--- src/rtl/input_conditioner.sv ---
// Multi-channel input conditioner: two-flop synchroniser, counter debouncer, edge-qualified
// one-cycle pulse, retriggerable pulse stretcher and saturating event counter per channel.
module input_conditioner #(
    parameter int unsigned CHANNELS  = 4,
    parameter int unsigned DB_CYCLES = 16,
    parameter int unsigned STRETCH   = 4,
    parameter int unsigned CNT_W     = 8
) (
    input  logic                      clk,
    input  logic                      rst,
    input  logic [CHANNELS-1:0]       in,
    input  logic [1:0]                edge_mode,
    input  logic [CHANNELS-1:0]       evt_clr,
    output logic [CHANNELS-1:0]       level_out,
    output logic [CHANNELS-1:0]       pulse_out,
    output logic [CHANNELS-1:0]       stretch_out,
    output logic [CHANNELS*CNT_W-1:0] evt_count
);

    localparam int unsigned DB_W = $clog2(DB_CYCLES + 1);
    localparam int unsigned ST_W = $clog2(STRETCH + 1);

    localparam logic [DB_W-1:0]  DbLast  = DB_W'(DB_CYCLES - 1);
    localparam logic [ST_W-1:0]  StLoad  = ST_W'(STRETCH);
    localparam logic [CNT_W-1:0] CntMax  = '1;

    typedef enum logic [1:0] {
        EdgeRise = 2'b00,
        EdgeFall = 2'b01,
        EdgeBoth = 2'b10,
        EdgeNone = 2'b11
    } edge_mode_e;

    logic [CHANNELS-1:0]            sync1_q, sync2_q;
    logic [CHANNELS-1:0]            level_q, level_d;
    logic [CHANNELS-1:0][DB_W-1:0]  db_cnt_q, db_cnt_d;
    logic [CHANNELS-1:0]            pulse_q, pulse_d;
    logic [CHANNELS-1:0][ST_W-1:0]  st_cnt_q, st_cnt_d;
    logic [CHANNELS-1:0][CNT_W-1:0] evt_cnt_q, evt_cnt_d;

    logic [CHANNELS-1:0] flip;
    logic [CHANNELS-1:0] rise_edge, fall_edge, qual;
    edge_mode_e          mode;

    assign mode = edge_mode_e'(edge_mode);

    // A flip happens on the edge where the debounce run reaches DB_CYCLES samples;
    // the new level equals the synchronised sample, which gives the edge direction.
    always_comb begin
        for (int i = 0; i < CHANNELS; i++) begin
            flip[i] = (sync2_q[i] != level_q[i]) && (db_cnt_q[i] == DbLast);
        end
        rise_edge = flip & sync2_q;
        fall_edge = flip & ~sync2_q;
        case (mode)
            EdgeRise: qual = rise_edge;
            EdgeFall: qual = fall_edge;
            EdgeBoth: qual = flip;
            default:  qual = '0;
        endcase
    end

    always_comb begin
        level_d   = level_q;
        db_cnt_d  = db_cnt_q;
        pulse_d   = qual;
        st_cnt_d  = st_cnt_q;
        evt_cnt_d = evt_cnt_q;
        for (int i = 0; i < CHANNELS; i++) begin
            if (sync2_q[i] == level_q[i]) begin
                db_cnt_d[i] = '0;
            end else if (flip[i]) begin
                level_d[i]  = sync2_q[i];
                db_cnt_d[i] = '0;
            end else begin
                db_cnt_d[i] = db_cnt_q[i] + DB_W'(1);
            end

            if (qual[i]) begin
                st_cnt_d[i] = StLoad;
            end else if (st_cnt_q[i] != '0) begin
                st_cnt_d[i] = st_cnt_q[i] - ST_W'(1);
            end

            // Clear wins over a coincident event; that event is dropped.
            if (evt_clr[i]) begin
                evt_cnt_d[i] = '0;
            end else if (qual[i] && (evt_cnt_q[i] != CntMax)) begin
                evt_cnt_d[i] = evt_cnt_q[i] + CNT_W'(1);
            end
        end
    end

    always_ff @(posedge clk or negedge rst) begin
        if (!rst) begin
            sync1_q   <= '0;
            sync2_q   <= '0;
            level_q   <= '0;
            db_cnt_q  <= '0;
            pulse_q   <= '0;
            st_cnt_q  <= '0;
            evt_cnt_q <= '0;
        end else begin
            sync1_q   <= in;
            sync2_q   <= sync1_q;
            level_q   <= level_d;
            db_cnt_q  <= db_cnt_d;
            pulse_q   <= pulse_d;
            st_cnt_q  <= st_cnt_d;
            evt_cnt_q <= evt_cnt_d;
        end
    end

    always_comb begin
        level_out = level_q;
        pulse_out = pulse_q;
        for (int i = 0; i < CHANNELS; i++) begin
            stretch_out[i]                  = (st_cnt_q[i] != '0);
            evt_count[i*CNT_W +: CNT_W]     = evt_cnt_q[i];
        end
    end

endmodule

--- config.mk ---
export PLATFORM = asap7
export DESIGN_NAME = input_conditioner
export DESIGN_NICKNAME = d
export VERILOG_FILES = /design/src/rtl/input_conditioner.sv
export SDC_FILE = /design/constraint.sdc
export NUM_CORES = 1
export LEC_CHECK = 0
export CAP_MARGIN = 20
export CORE_MARGIN = 1.2
export CORE_UTILIZATION = 49
export CORNER = TC
export CTS_CLUSTER_DIAMETER = 30
export DETAILED_ROUTE_END_ITERATION = 8
export DONT_BUFFER_PORTS = 1
export GPL_ROUTABILITY_DRIVEN = 0
export GPL_TIMING_DRIVEN = 0
export PLACE_DENSITY = 0.75
export SLEW_MARGIN = 30
export SYNTH_ARGS = -nofsm -noshare
export SYNTH_HDL_FRONTEND = slang
export SYNTH_SLANG_ARGS = --single-unit
--- constraint.sdc ---
# times in ps, capacitances in fF
create_clock -name clk -period 840 [get_ports clk]
set_clock_uncertainty 15 [all_clocks]
set_input_delay 126 -clock clk [delete_from_list [all_inputs] [get_ports clk]]
set_output_delay 126 -clock clk [all_outputs]
set_load 0.5 [all_outputs]
==> reports/summary.log, run 1 <==
INFO  run_status     outcome=complete, no violations
INFO  timing         post-route-min-period=330ps
INFO  power_and_ir_drop pwr_density_cell=2320nW/um^2
INFO  drt            drtPass1Iterations=3
INFO  synthesis      ff_latch_count_synth=80
INFO  timing         final_min_period_over_clock_period=0.393
INFO  floorplanning  die_width=13.1microns
INFO  synthesis      synth.top_cell.area_share=0.536
INFO  clock_network  tritoncts=built
INFO  global_route   grtUsagem2=0.142
INFO  global_route   number_of_global_route_vias_before_repair=3,401
INFO  timing         timing.final.ws_setup=510ps
INFO  worst_setup_path critPathArrivalTime=361ps
INFO  floorplanning  placementRows=39
INFO  floorplanning  core_area=113squm
INFO  final_layout   layout.cell_area.non_filler=63.8squm
INFO  worst_setup_path crit_path_start_kind=flip-flop
INFO  drt            route.final.wire_length=916microns
INFO  timing         fmax=3030MHz
INFO  clock_network  cts-hold-fix-buffers=0
INFO  worst_setup_path critical-path-max-stage-delay=77ps
INFO  timing         timing.slew.headroom=0.748
INFO  drt            post_drt_wl_per_cell=1.67microns
INFO  worst_setup_path worst_path_most_repeated_cell=OR4x2_ASAP7_75t_R
INFO  timing         hold_violations=0
INFO  global_route   globalRoute.busiestLayer=M2
INFO  timing         setup_tns=0ps
INFO  floorplanning  start_util=0.502
INFO  global_route   global_route_wire_length_before_repair=1540microns
INFO  worst_setup_path cell_with_the_largest_stage_delay_on_the_worst_path=DFFASRHQNx1_ASAP7_75t_R
INFO  worst_setup_path cell_count_of_the_worst_reg_to_reg_path=6
INFO  timing         timing.final.setup_violations=0
INFO  final_layout   num-nets-final=481
INFO  drt            route.detailed.drc=0
INFO  global_route   grt_max_degree=81
INFO  synthesis      post-synth-top-area-cell=DFFASRHQNx1_ASAP7_75t_R
INFO  final_layout   antenna-diode-count=0
INFO  placed_design  place_ws=494ps
INFO  synthesis      ys.warnings.count=1
INFO  synthesis      synth.yosys.seq_area_share=0.536
INFO  worst_setup_path timing.critical_path.fanout_max=10
INFO  final_layout   share_of_cells_above_drive_strength_1=0.169
INFO  timing         rsz0062_at_grt=no
INFO  placed_design  place.port_buffers=0
INFO  placed_design  postPlaceCellArea=62.3squm
INFO  placed_design  hpwl=670microns
INFO  power_and_ir_drop max-vdd-ir-drop=0.957mV
INFO  clock_network  postCtsSetupRepairBufs=0
INFO  global_route   gr-usage-all-layers=0.0659
INFO  clock_network  clock-root-buffer=BUFx4_ASAP7_75t_R
INFO  worst_setup_path worstPathCellList=OR4x2 -> OR2x2 -> OR4x2 -> BUFx6f -> OR4x1 -> AOI21x1
INFO  drt            route.vias.total=3,537
INFO  clock_network  htree_num_levels=3
INFO  synthesis      synth_top_cells_by_area=DFFASRHQNx1_ASAP7_75t_R 54%, INVx1_ASAP7_75t_R 5.6%, AND3x1_ASAP7_75t_R 5.3%
INFO  clock_network  numClockSinks=80
INFO  worst_setup_path timing.rr.start=db_cnt_q[10]
INFO  floorplanning  io-pin-count=56
INFO  worst_setup_path crit_required=870ps
INFO  worst_setup_path crit_path_end_kind=flip-flop
INFO  final_layout   most-common-layout-cells=80 x DFFASRHQNx1_ASAP7_75t_R, 80 x TIEHIx1_ASAP7_75t_R, 72 x INVx1_ASAP7_75t_R
INFO  drt            final_antenna_net_count=0
INFO  clock_network  cts_buffer_depth=2
INFO  final_layout   area.growth.synth_to_final=12.9%
INFO  drt            dr.first_iter.drc_count=74
INFO  synthesis      synth_area=56.5squm
INFO  drt            vias_per_cell=6.43
INFO  power_and_ir_drop power_leakage=41.1nW
INFO  synthesis      syn_avg_cell_area=0.149squm
INFO  worst_hold_path min-delay-path-class=input port to async pin
INFO  global_route   grt_use_m4=0.0351
INFO  global_route   globalRoutem3Util=0.127
INFO  floorplanning  dieHeight=13.1microns
INFO  synthesis      post_synth_inst_count=379
INFO  floorplanning  fp.dieArea=173squm
INFO  timing         timing_worst_slew_pin_value=80.8ps
INFO  worst_setup_path crit_path_category=flip-flop to flip-flop
INFO  clock_network  post_cts_resized=0
INFO  clock_network  clkSlewWorstSetupHoldPaths=23ps
INFO  global_route   globalRouteOverflowTotal=0
INFO  timing         slew_viol_final=0
INFO  run            maxCapViolations=0
INFO  synthesis      synth.lib_cells_used.distinct=32
INFO  clock_network  tritoncts.num_buffers=9
INFO  clock_network  clk-insertion-delay-late=63ps
INFO  worst_setup_path startpoint=db_cnt_q[10]
INFO  power_and_ir_drop report.power.total=0.148mW
==> where the power goes <==
| group | internal (mW) | switching [mW] | total, mW |
|---|---|---|---|
| Clock | 0.0335 | 0.0348 | 0.0683 |
| Sequential | 0.0676 | 0.00234 | 0.0700 |
| Combinational | 0.00393 | 0.00568 | 0.00964 |
==> cell usage after synthesis, drive strengths merged <==
| library cell | instances |
|---|---|
| AND2 | 16 |
| AOI221 | 1 |
| TIEHI | 1 |
| AOI211 | 3 |
| AND4 | 3 |
| AO21 | 19 |
| AO31 | 1 |
| OR3 | 22 |
| NOR3 | 2 |
| BUF | 7 |
| OR5 | 2 |
| AOI21 | 7 |
| XOR2 | 8 |
| OR4 | 17 |
| DFFASRHQN | 80 |
| AND5 | 3 |
| NOR2 | 21 |
| NAND2 | 18 |
| INV | 74 |
| AND3 | 35 |
| OA21 | 14 |
| XNOR2 | 2 |
| OAI21 | 12 |
| OR2 | 5 |
| OA211 | 6 |
==> logic make-up (layout without fill, tap and decap cells) <==
group,count (synthesis),after routing,synth area share
xor gates and xnor gates,10,10,0.0284
other,1,80,0.000774
DFF,80,80,0.536
buffers and inverters,81,95,0.0738
AOI/OAI and AO/OA,63,63,0.124
and+or+nand+nor,144,144,0.237
==> worst max-delay path, delay by kind of cell, from the launching register on <==
family / cells / cell delay, ps
simple gates: 4 / 178
compound gates: 1 / 14
flops: 1 / 77
buf+inv: 1 / 27
==> cell type report <==
| type | instances | area, sq um |
|---|---|---|
| Fill cell | 607 | 48.7 |
| Sequential cell | 80 | 30.3 |
| Multi-Input combinational cell | 217 | 22.0 |
| Tie cell | 80 | 3.50 |
| Inverter | 74 | 3.44 |
| Tap cell | 78 | 2.27 |
| Clock buffer | 14 | 1.59 |
| Buffer | 7 | 0.729 |
==> state kept, by name, indices dropped and copies added (netlist names) <==
name and flops:
level_out 4, pulse_out 4, sync2_q 4, evt_count 32
sync1_q 4, st_cnt_q 12, db_cnt_q 20
==> stage by stage <==
step / cells / hold WS [ps] / utilization
after detailed placement: 536 / 31.9 / 0.553
after global routing: 550 / 16.5 / 0.567
after global placement: 536 / 32.2 / 0.553
final: 550 / 20.8 / 0.567
after CTS: 550 / 20.1 / 0.567
after floorplan: 458 / 31.6 / -
==> path summary, 6_finish.rpt <==
path                                  to  slack, ps
max in group asynchronous    st_cnt_q[5]        756
min in group clk              sync2_q[0]         29
hold reg to reg               sync2_q[0]         29
setup / recovery           evt_count[23]        510
hold / removal             evt_count[16]         21
setup reg to reg           evt_count[23]        510
==> metal layers <==
metal,vias to the layer above,wire [microns]
M2,1987,343
M1,1345,-
M6,0,0
M3,166,453
M4,39,88
M5,0,30
M7,-,0
No activity file was read; power rests on OpenSTA's default activity.
==> run 2, diff against run 1 <==
Settings changed: PLACE_DENSITY 0.75 to 0.78.
Clock period 840 ps to 270 ps, I/O delays scaled along.
==> reports/summary.log, run 2 (synthesized netlist as in run 1, its figures left out) <==
INFO  drt            post_drt_wl_per_cell=1.70microns [was 1.67 microns]
INFO  timing         timing.slew.headroom=0.416 [was 0.748]
INFO  timing         fmax=3320MHz [was 3030 MHz]
INFO  global_route   globalRouteOverflowTotal=0 [unchanged]
INFO  worst_setup_path worstPathCellList=OR4x2 -> OR2x2 -> OR4x2 -> BUFx6f -> OR4x1 -> AOI21x1 [unchanged]
INFO  timing         slew_viol_final=0 [unchanged]
INFO  floorplanning  dieHeight=13.1microns [unchanged]
INFO  placed_design  place_ws=-59.6ps [was 494 ps]
INFO  power_and_ir_drop pwr_density_cell=7350nW/um^2 [was 2320 nW/um^2]
INFO  placed_design  place.port_buffers=0 [unchanged]
INFO  clock_network  htree_num_levels=3 [unchanged]
INFO  floorplanning  start_util=0.502 [unchanged]
INFO  clock_network  clock-root-buffer=BUFx4_ASAP7_75t_R [unchanged]
INFO  timing         post-route-min-period=301ps [was 330 ps]
INFO  worst_setup_path timing.rr.start=db_cnt_q[10] [unchanged]
INFO  clock_network  cts_buffer_depth=2 [unchanged]
INFO  worst_setup_path cell_count_of_the_worst_reg_to_reg_path=6 [unchanged]
INFO  final_layout   num-nets-final=567 [was 481]
INFO  worst_setup_path crit_path_end_kind=flip-flop [unchanged]
INFO  final_layout   largest_reg_flops=32 [unchanged]
INFO  final_layout   antenna-diode-count=0 [unchanged]
INFO  power_and_ir_drop power_leakage=57.0nW [was 41.1 nW]
INFO  run_status     failed_checks=setup timing
INFO  timing         timing.final.ws_setup=-31.5ps [was 510 ps]
INFO  floorplanning  io-pin-count=56 [unchanged]
INFO  final_layout   most-common-layout-cells=80 x DFFASRHQNx1_ASAP7_75t_R, 80 x TIEHIx1_ASAP7_75t_R, 72 x INVx1_ASAP7_75t_R [unchanged]
INFO  drt            route.vias.total=4,075 [was 3,537]
INFO  worst_setup_path critical-path-max-stage-delay=64ps [was 77 ps]
INFO  timing         timing_worst_slew_pin_value=187ps [was 80.8 ps]
INFO  worst_setup_path timing.critical_path.fanout_max=8 [was 10]
INFO  clock_network  clk-insertion-delay-late=64ps [was 63 ps]
INFO  worst_hold_path hold-path-cell-count=4
INFO  worst_setup_path ff2ff_setup_slack=-31ps [was 510 ps]
INFO  final_layout   fillers=551 [was 607]
INFO  worst_setup_path crit_path_start_kind=flip-flop [unchanged]
INFO  global_route   global_route_wire_length_before_repair=1780microns [was 1540 microns]
INFO  power_and_ir_drop report.power.total=0.535mW [was 0.148 mW]
INFO  timing         final_min_period_over_clock_period=1.12 [was 0.393]
INFO  drt            final_antenna_net_count=0 [unchanged]
INFO  final_layout   multi_input_comb_area=22.6squm [was 22.0 sq um]
INFO  floorplanning  core_area=113squm [unchanged]
INFO  timing         rsz0062_at_grt=yes [was no]
INFO  final_layout   layout.cell_area.non_filler=72.9squm [was 63.8 sq um]
INFO  timing         hold_violations=0 [unchanged]
INFO  drt            route.detailed.drc=0 [unchanged]
INFO  worst_hold_path hold_path_startpoint=evt_clr[0]
INFO  placed_design  hpwl=685microns [was 670 microns]
INFO  placed_design  postPlaceCellArea=62.6squm [was 62.3 sq um]
INFO  worst_setup_path cpLargestDelayFamily=simple AND/OR/NAND/NOR gates [unchanged]
INFO  worst_setup_path crit_path_buffers_inverters=1 [unchanged]
INFO  run_status     outcome=finished with violations [was complete, no violations]
INFO  final_layout   share_of_cells_above_drive_strength_1=0.307 [was 0.169]
INFO  clock_network  tritoncts=built [unchanged]
INFO  worst_hold_path min-delay-path-class=input port to flip-flop [was input port to async pin]
INFO  worst_setup_path critPathArrivalTime=331ps [was 361 ps]
INFO  worst_setup_path crit_required=299ps [was 870 ps]
INFO  clock_network  numClockSinks=80 [unchanged]
INFO  clock_network  tritoncts.num_buffers=9 [unchanged]
INFO  drt            dr.first_iter.drc_count=72 [was 74]
INFO  floorplanning  die_width=13.1microns [unchanged]
INFO  power_and_ir_drop max-vdd-ir-drop=5.19mV [was 0.957 mV]
INFO  timing         timing.final.setup_violations=33 [was 0]
INFO  final_layout   area.growth.synth_to_final=28.9% [was 12.9%]
INFO  global_route   grt_max_degree=81 [unchanged]
INFO  drt            vias_per_cell=6.39 [was 6.43]
INFO  worst_setup_path crit_path_category=flip-flop to flip-flop [unchanged]
INFO  global_route   gr-usage-all-layers=0.0779 [was 0.0659]
INFO  worst_setup_path r2r_end=evt_count[23] [unchanged]
INFO  final_layout   flip_flop_and_latch_area=30.3squm [unchanged]
INFO  global_route   number_of_global_route_vias_before_repair=3,839 [was 3,401]
INFO  clock_network  clkSlewWorstSetupHoldPaths=23ps [about the same]
INFO  worst_setup_path worst_path_most_repeated_cell=OR4x2_ASAP7_75t_R [unchanged]
INFO  drt            drtPass1Iterations=4 [was 3]
INFO  floorplanning  fp.dieArea=173squm [unchanged]
INFO  worst_setup_path cell_with_the_largest_stage_delay_on_the_worst_path=DFFASRHQNx1_ASAP7_75t_R [unchanged]
INFO  floorplanning  placementRows=39 [unchanged]
INFO  drt            route.final.wire_length=1090microns [was 916 microns]
INFO  worst_hold_path timing.hold.worst_endpoint=evt_count[3]
INFO  run            maxCapViolations=0 [unchanged]
## run 2: cell type report
| class | instances | area share |
|---|---|---|
| Clock buffer | 16 | 0.0292 |
| Sequential cell | 80 | 0.416 |
| Timing Repair Buffer | 86 | 0.106 |
| Tie cell | 80 | 0.0480 |
| Buffer | 6 | 0.0118 |
| Multi-Input combinational cell | 218 | 0.310 |
| Inverter | 74 | 0.0472 |
| Tap cell | 78 | 0.0312 |
## run 2: metrics by stage
stage	hold slack (ps)	std cells	util	setup TNS, ps
finish	6.42	638	0.647	-422
global route	2.23	638	0.647	-594
CTS	0.808	626	0.635	-419
detailed placement	5.70	536	0.556	-1010
global placement	6.19	536	0.556	-932
floorplan	4.34	458	-	-551
## run 2: routing by layer
layer,up-vias,routed length [microns],GRT usage
M1,1523,-,-
M2,2267,370,0.158
M3,240,564,0.160
M4,45,99,0.0286
M5,0,52,0.0352
M6,0,0,0
M7,-,0,0
## run 2: tightest hold or removal path: stages
cell and delay [ps]:
BUFx2_ASAP7_75t_R 13, BUFx2_ASAP7_75t_R 17, BUFx2_ASAP7_75t_R 21, AOI21x1_ASAP7_75t_R 9
## run 2: report_power, final
| part | internal, mW | switching [mW] | leakage (nW) | total [mW] |
|---|---|---|---|---|
| combinational | 0.0264 | 0.0334 | 42.5 | 0.0599 |
| clock | 0.147 | 0.115 | 2.78 | 0.261 |
| sequential | 0.210 | 0.00381 | 11.7 | 0.214 |
## run 2: worst max path at each step
| stage | cells past startpoint | slack [ps] | end | startpoint |
|---|---|---|---|---|
| 4_1_cts | 6 | -31 | evt_count[23] | db_cnt_q[10] |
| 3_3_place_gp | 6 | -56 | evt_count[23] | db_cnt_q[10] |
| 3_5_place_dp | 6 | -60 | evt_count[23] | db_cnt_q[10] |
| 2_1_floorplan | 6 | -44 | evt_count[23] | db_cnt_q[10] |
| 6_report | 6 | -31 | evt_count[23] | db_cnt_q[10] |
| 5_1_grt | 6 | -35 | evt_count[23] | db_cnt_q[10] |
## run 2: what timing repair did
| item | CTS | global route |
|---|---|---|
| gates cloned | 2 | 0 |
| setup buffers | 42 | 11 |
| hold buffers | 30 | 4 |
| endpoints found under the setup margin | 39 | 39 |
| hold endpoints to repair | 114 | 6 |
| pin swaps | 18 | 14 |
==> run 3, diff against run 2 <==
Settings changed: BUFFER_PORTS_ARGS from default to -buffer_cell BUFx2_ASAP7_75t_R, CAP_MARGIN 20 to 10, DONT_BUFFER_PORTS 1 to default, PLACE_DENSITY 0.78 to 0.83.
==> reports/summary.log, run 3 (synthesized netlist as in run 1, its figures left out) <==
INFO  run_status     outcome=finished with violations [unchanged]
INFO  run_status     failed_checks=setup timing [unchanged]
INFO  floorplanning  dieHeight=13.1microns [unchanged]
INFO  floorplanning  placementRows=39 [unchanged]
INFO  clock_network  tritoncts.num_buffers=9 [unchanged]
INFO  clock_network  clkSlewWorstSetupHoldPaths=24ps [was 23 ps]
INFO  placed_design  postPlaceCellArea=67.2squm [was 62.6 sq um]
INFO  drt            vias_per_cell=6.22 [was 6.39]
INFO  drt            post_drt_wl_per_cell=1.58microns [was 1.70 microns]
INFO  power_and_ir_drop pwr_density_cell=6760nW/um^2 [was 7350 nW/um^2]
INFO  worst_setup_path startpoint=db_cnt_q[12] [was db_cnt_q[10]]
INFO  drt            route.detailed.drc=0 [unchanged]
INFO  placed_design  place_ws=-58.0ps [was -59.6 ps]
INFO  final_layout   fillers=550 [was 551]
INFO  floorplanning  start_util=0.502 [unchanged]
INFO  clock_network  numClockSinks=80 [unchanged]
INFO  final_layout   num-nets-final=606 [was 567]
INFO  clock_network  cts_buffer_depth=2 [unchanged]
INFO  timing         slew_viol_final=0 [unchanged]
INFO  timing         timing.final.setup_violations=28 [was 33]
INFO  floorplanning  fp.dieArea=173squm [unchanged]
INFO  timing         fin_worst_hold_slack=2.74ps [was 6.42 ps]
INFO  drt            route.final.wire_length=1070microns [was 1090 microns]
INFO  final_layout   most-common-layout-cells=80 x BUFx2_ASAP7_75t_R, 80 x DFFASRHQNx1_ASAP7_75t_R, 80 x TIEHIx1_ASAP7_75t_R [was 80 x DFFASRHQNx1_ASAP7_75t_R, 80 x TIEHIx1_ASAP7_75t_R, 72 x INVx1_ASAP7_75t_R]
INFO  global_route   number_of_global_route_vias_before_repair=4,015 [was 3,839]
INFO  worst_setup_path critical-path-max-stage-delay=74ps [was 64 ps]
INFO  global_route   grt_max_degree=35 [was 81]
INFO  final_layout   largest_reg_flops=32 [unchanged]
INFO  global_route   gr-usage-all-layers=0.0762 [was 0.0779]
INFO  placed_design  place.port_buffers=54 [was 0]
INFO  clock_network  clk-insertion-delay-late=63ps [was 64 ps]
INFO  timing         timing.final.ws_setup=-51.3ps [was -31.5 ps]
INFO  clock_network  tritoncts=built [unchanged]
INFO  worst_setup_path critPathArrivalTime=350ps [was 331 ps]
INFO  clock_network  htree_num_levels=3 [unchanged]
INFO  final_layout   share_of_cells_above_drive_strength_1=0.351 [was 0.307]
INFO  timing         fmax=3110MHz [was 3320 MHz]
INFO  timing         hold_violations=0 [unchanged]
INFO  timing         timing_worst_slew_pin_value=60.5ps [was 187 ps]
INFO  drt            wl_m4=94microns [was 99 microns]
INFO  drt            drtPass1Iterations=4 [unchanged]
INFO  drt            wirelength_m2=388microns [was 370 microns]
INFO  floorplanning  io-pin-count=56 [unchanged]
INFO  worst_hold_path hold_path_startpoint=evt_clr[1] [was evt_clr[0]]
INFO  worst_setup_path crit_path_start_kind=flip-flop [unchanged]
INFO  floorplanning  core_area=113squm [unchanged]
INFO  final_layout   utilization=0.671 [was 0.647]
INFO  timing         rsz0062_at_grt=yes [unchanged]
INFO  worst_setup_path crit_path_end_kind=flip-flop [unchanged]
INFO  global_route   global_route_wire_length_before_repair=1800microns [was 1780 microns]
INFO  final_layout   area.growth.synth_to_final=33.7% [was 28.9%]
INFO  worst_setup_path timing.rr.start=db_cnt_q[12] [was db_cnt_q[10]]
INFO  worst_setup_path worst_path_most_repeated_cell=OR4x2_ASAP7_75t_R [unchanged]
INFO  power_and_ir_drop power_leakage=61.9nW [was 57.0 nW]
INFO  worst_setup_path cell_with_the_largest_stage_delay_on_the_worst_path=DFFASRHQNx1_ASAP7_75t_R [unchanged]
INFO  drt            dr_wl_m3=562microns [was 564 microns]
INFO  worst_setup_path worstPathCellList=OR4x2 -> OR2x2 -> OR4x2 -> BUFx6f -> OR4x1 -> AOI21x1 [unchanged]
INFO  timing         final_min_period_over_clock_period=1.19 [was 1.12]
INFO  global_route   globalRouteOverflowTotal=0 [unchanged]
INFO  final_layout   antenna-diode-count=0 [unchanged]
INFO  worst_hold_path min-delay-path-class=input port to flip-flop [unchanged]
INFO  drt            dr.first_iter.drc_count=89 [was 72]
INFO  timing         post-route-min-period=321ps [was 301 ps]
INFO  power_and_ir_drop max-vdd-ir-drop=3.60mV [was 5.19 mV]
INFO  placed_design  hpwl=729microns [was 685 microns]
INFO  floorplanning  die_width=13.1microns [unchanged]
INFO  drt            final_antenna_net_count=0 [unchanged]
INFO  timing         timing.slew.headroom=0.811 [was 0.416]
INFO  clock_network  clock-root-buffer=BUFx4_ASAP7_75t_R [unchanged]
INFO  run            maxCapViolations=0 [unchanged]
INFO  final_layout   layout.cell_area.non_filler=75.6squm [was 72.9 sq um]
INFO  worst_setup_path crit_required=299ps [about the same]
INFO  worst_setup_path timing.critical_path.fanout_max=8 [unchanged]
INFO  drt            route.vias.total=4,209 [was 4,075]
INFO  worst_setup_path crit_path_category=flip-flop to flip-flop [unchanged]
[run 3: layer usage]
layer	GRT usage	share of wire
M6	0	0
M4	0.0254	0.088
M3	0.158	0.52
M2	0.163	0.36
M5	0.0259	0.023
M7	0	0
[run 3: final cells by class]
type / count / area [sq um] / area share
plain buffers: 7 / 0.933 / 0.0123
clock buffers: 15 / 1.79 / 0.0237
clock inverters: 1 / 0.0875 / 0.00116
inverters: 74 / 3.44 / 0.0455
multi-input cells: 218 / 22.5 / 0.298
flip-flops and latches: 80 / 30.3 / 0.401
well taps: 78 / 2.27 / 0.0301
tie cells: 80 / 3.50 / 0.0463
repair buffers: 124 / 10.7 / 0.142
[run 3: repair_timing]
action | in CTS | in global routing
pin swaps | 19 | 14
hold buffers | 23 | 0
endpoints found under the setup margin | 40 | 38
endpoints found under the hold margin | 48 | 0
gates resized for setup | 12 | 4
gates cloned | 2 | 0
setup buffers | 34 | 10
[run 3: per-stage QoR]
stage | setup TNS [ps] | total power [mW] | std cells
after global placement | -920 | 0.264 | 590
after CTS | -537 | 0.511 | 667
after global routing | -783 | 0.528 | 677
final | -595 | 0.511 | 677
after floorplan | -551 | 0.251 | 458
after detailed placement | -1029 | 0.267 | 592
[run 3: final timing paths]
check                                 to  slack (ps)  cells after the start
max in group asynchronous   db_cnt_q[18]         199                      4
setup reg to reg           evt_count[23]         -51                      6
hold / removal             evt_count[14]           3                      4
min in group asynchronous   pulse_out[1]           8                      4
setup / recovery           evt_count[23]         -51                      6
hold reg to reg               sync2_q[1]          26                      1
[run 3: power by group]
group | internal (mW) | leakage (nW) | switching [mW]
logic | 0.0269 | 47.8 | 0.0339
clock network | 0.121 | 2.34 | 0.115
registers | 0.210 | 11.7 | 0.00407
[run 3: critical path, delay by kind of cell, from the launching register on]
family,cells,cell delay [ps]
buffers and inverters,1,26
flip-flops,1,74
AO/OA/AOI/OAI,1,14
AND/OR/NAND/NOR,4,171
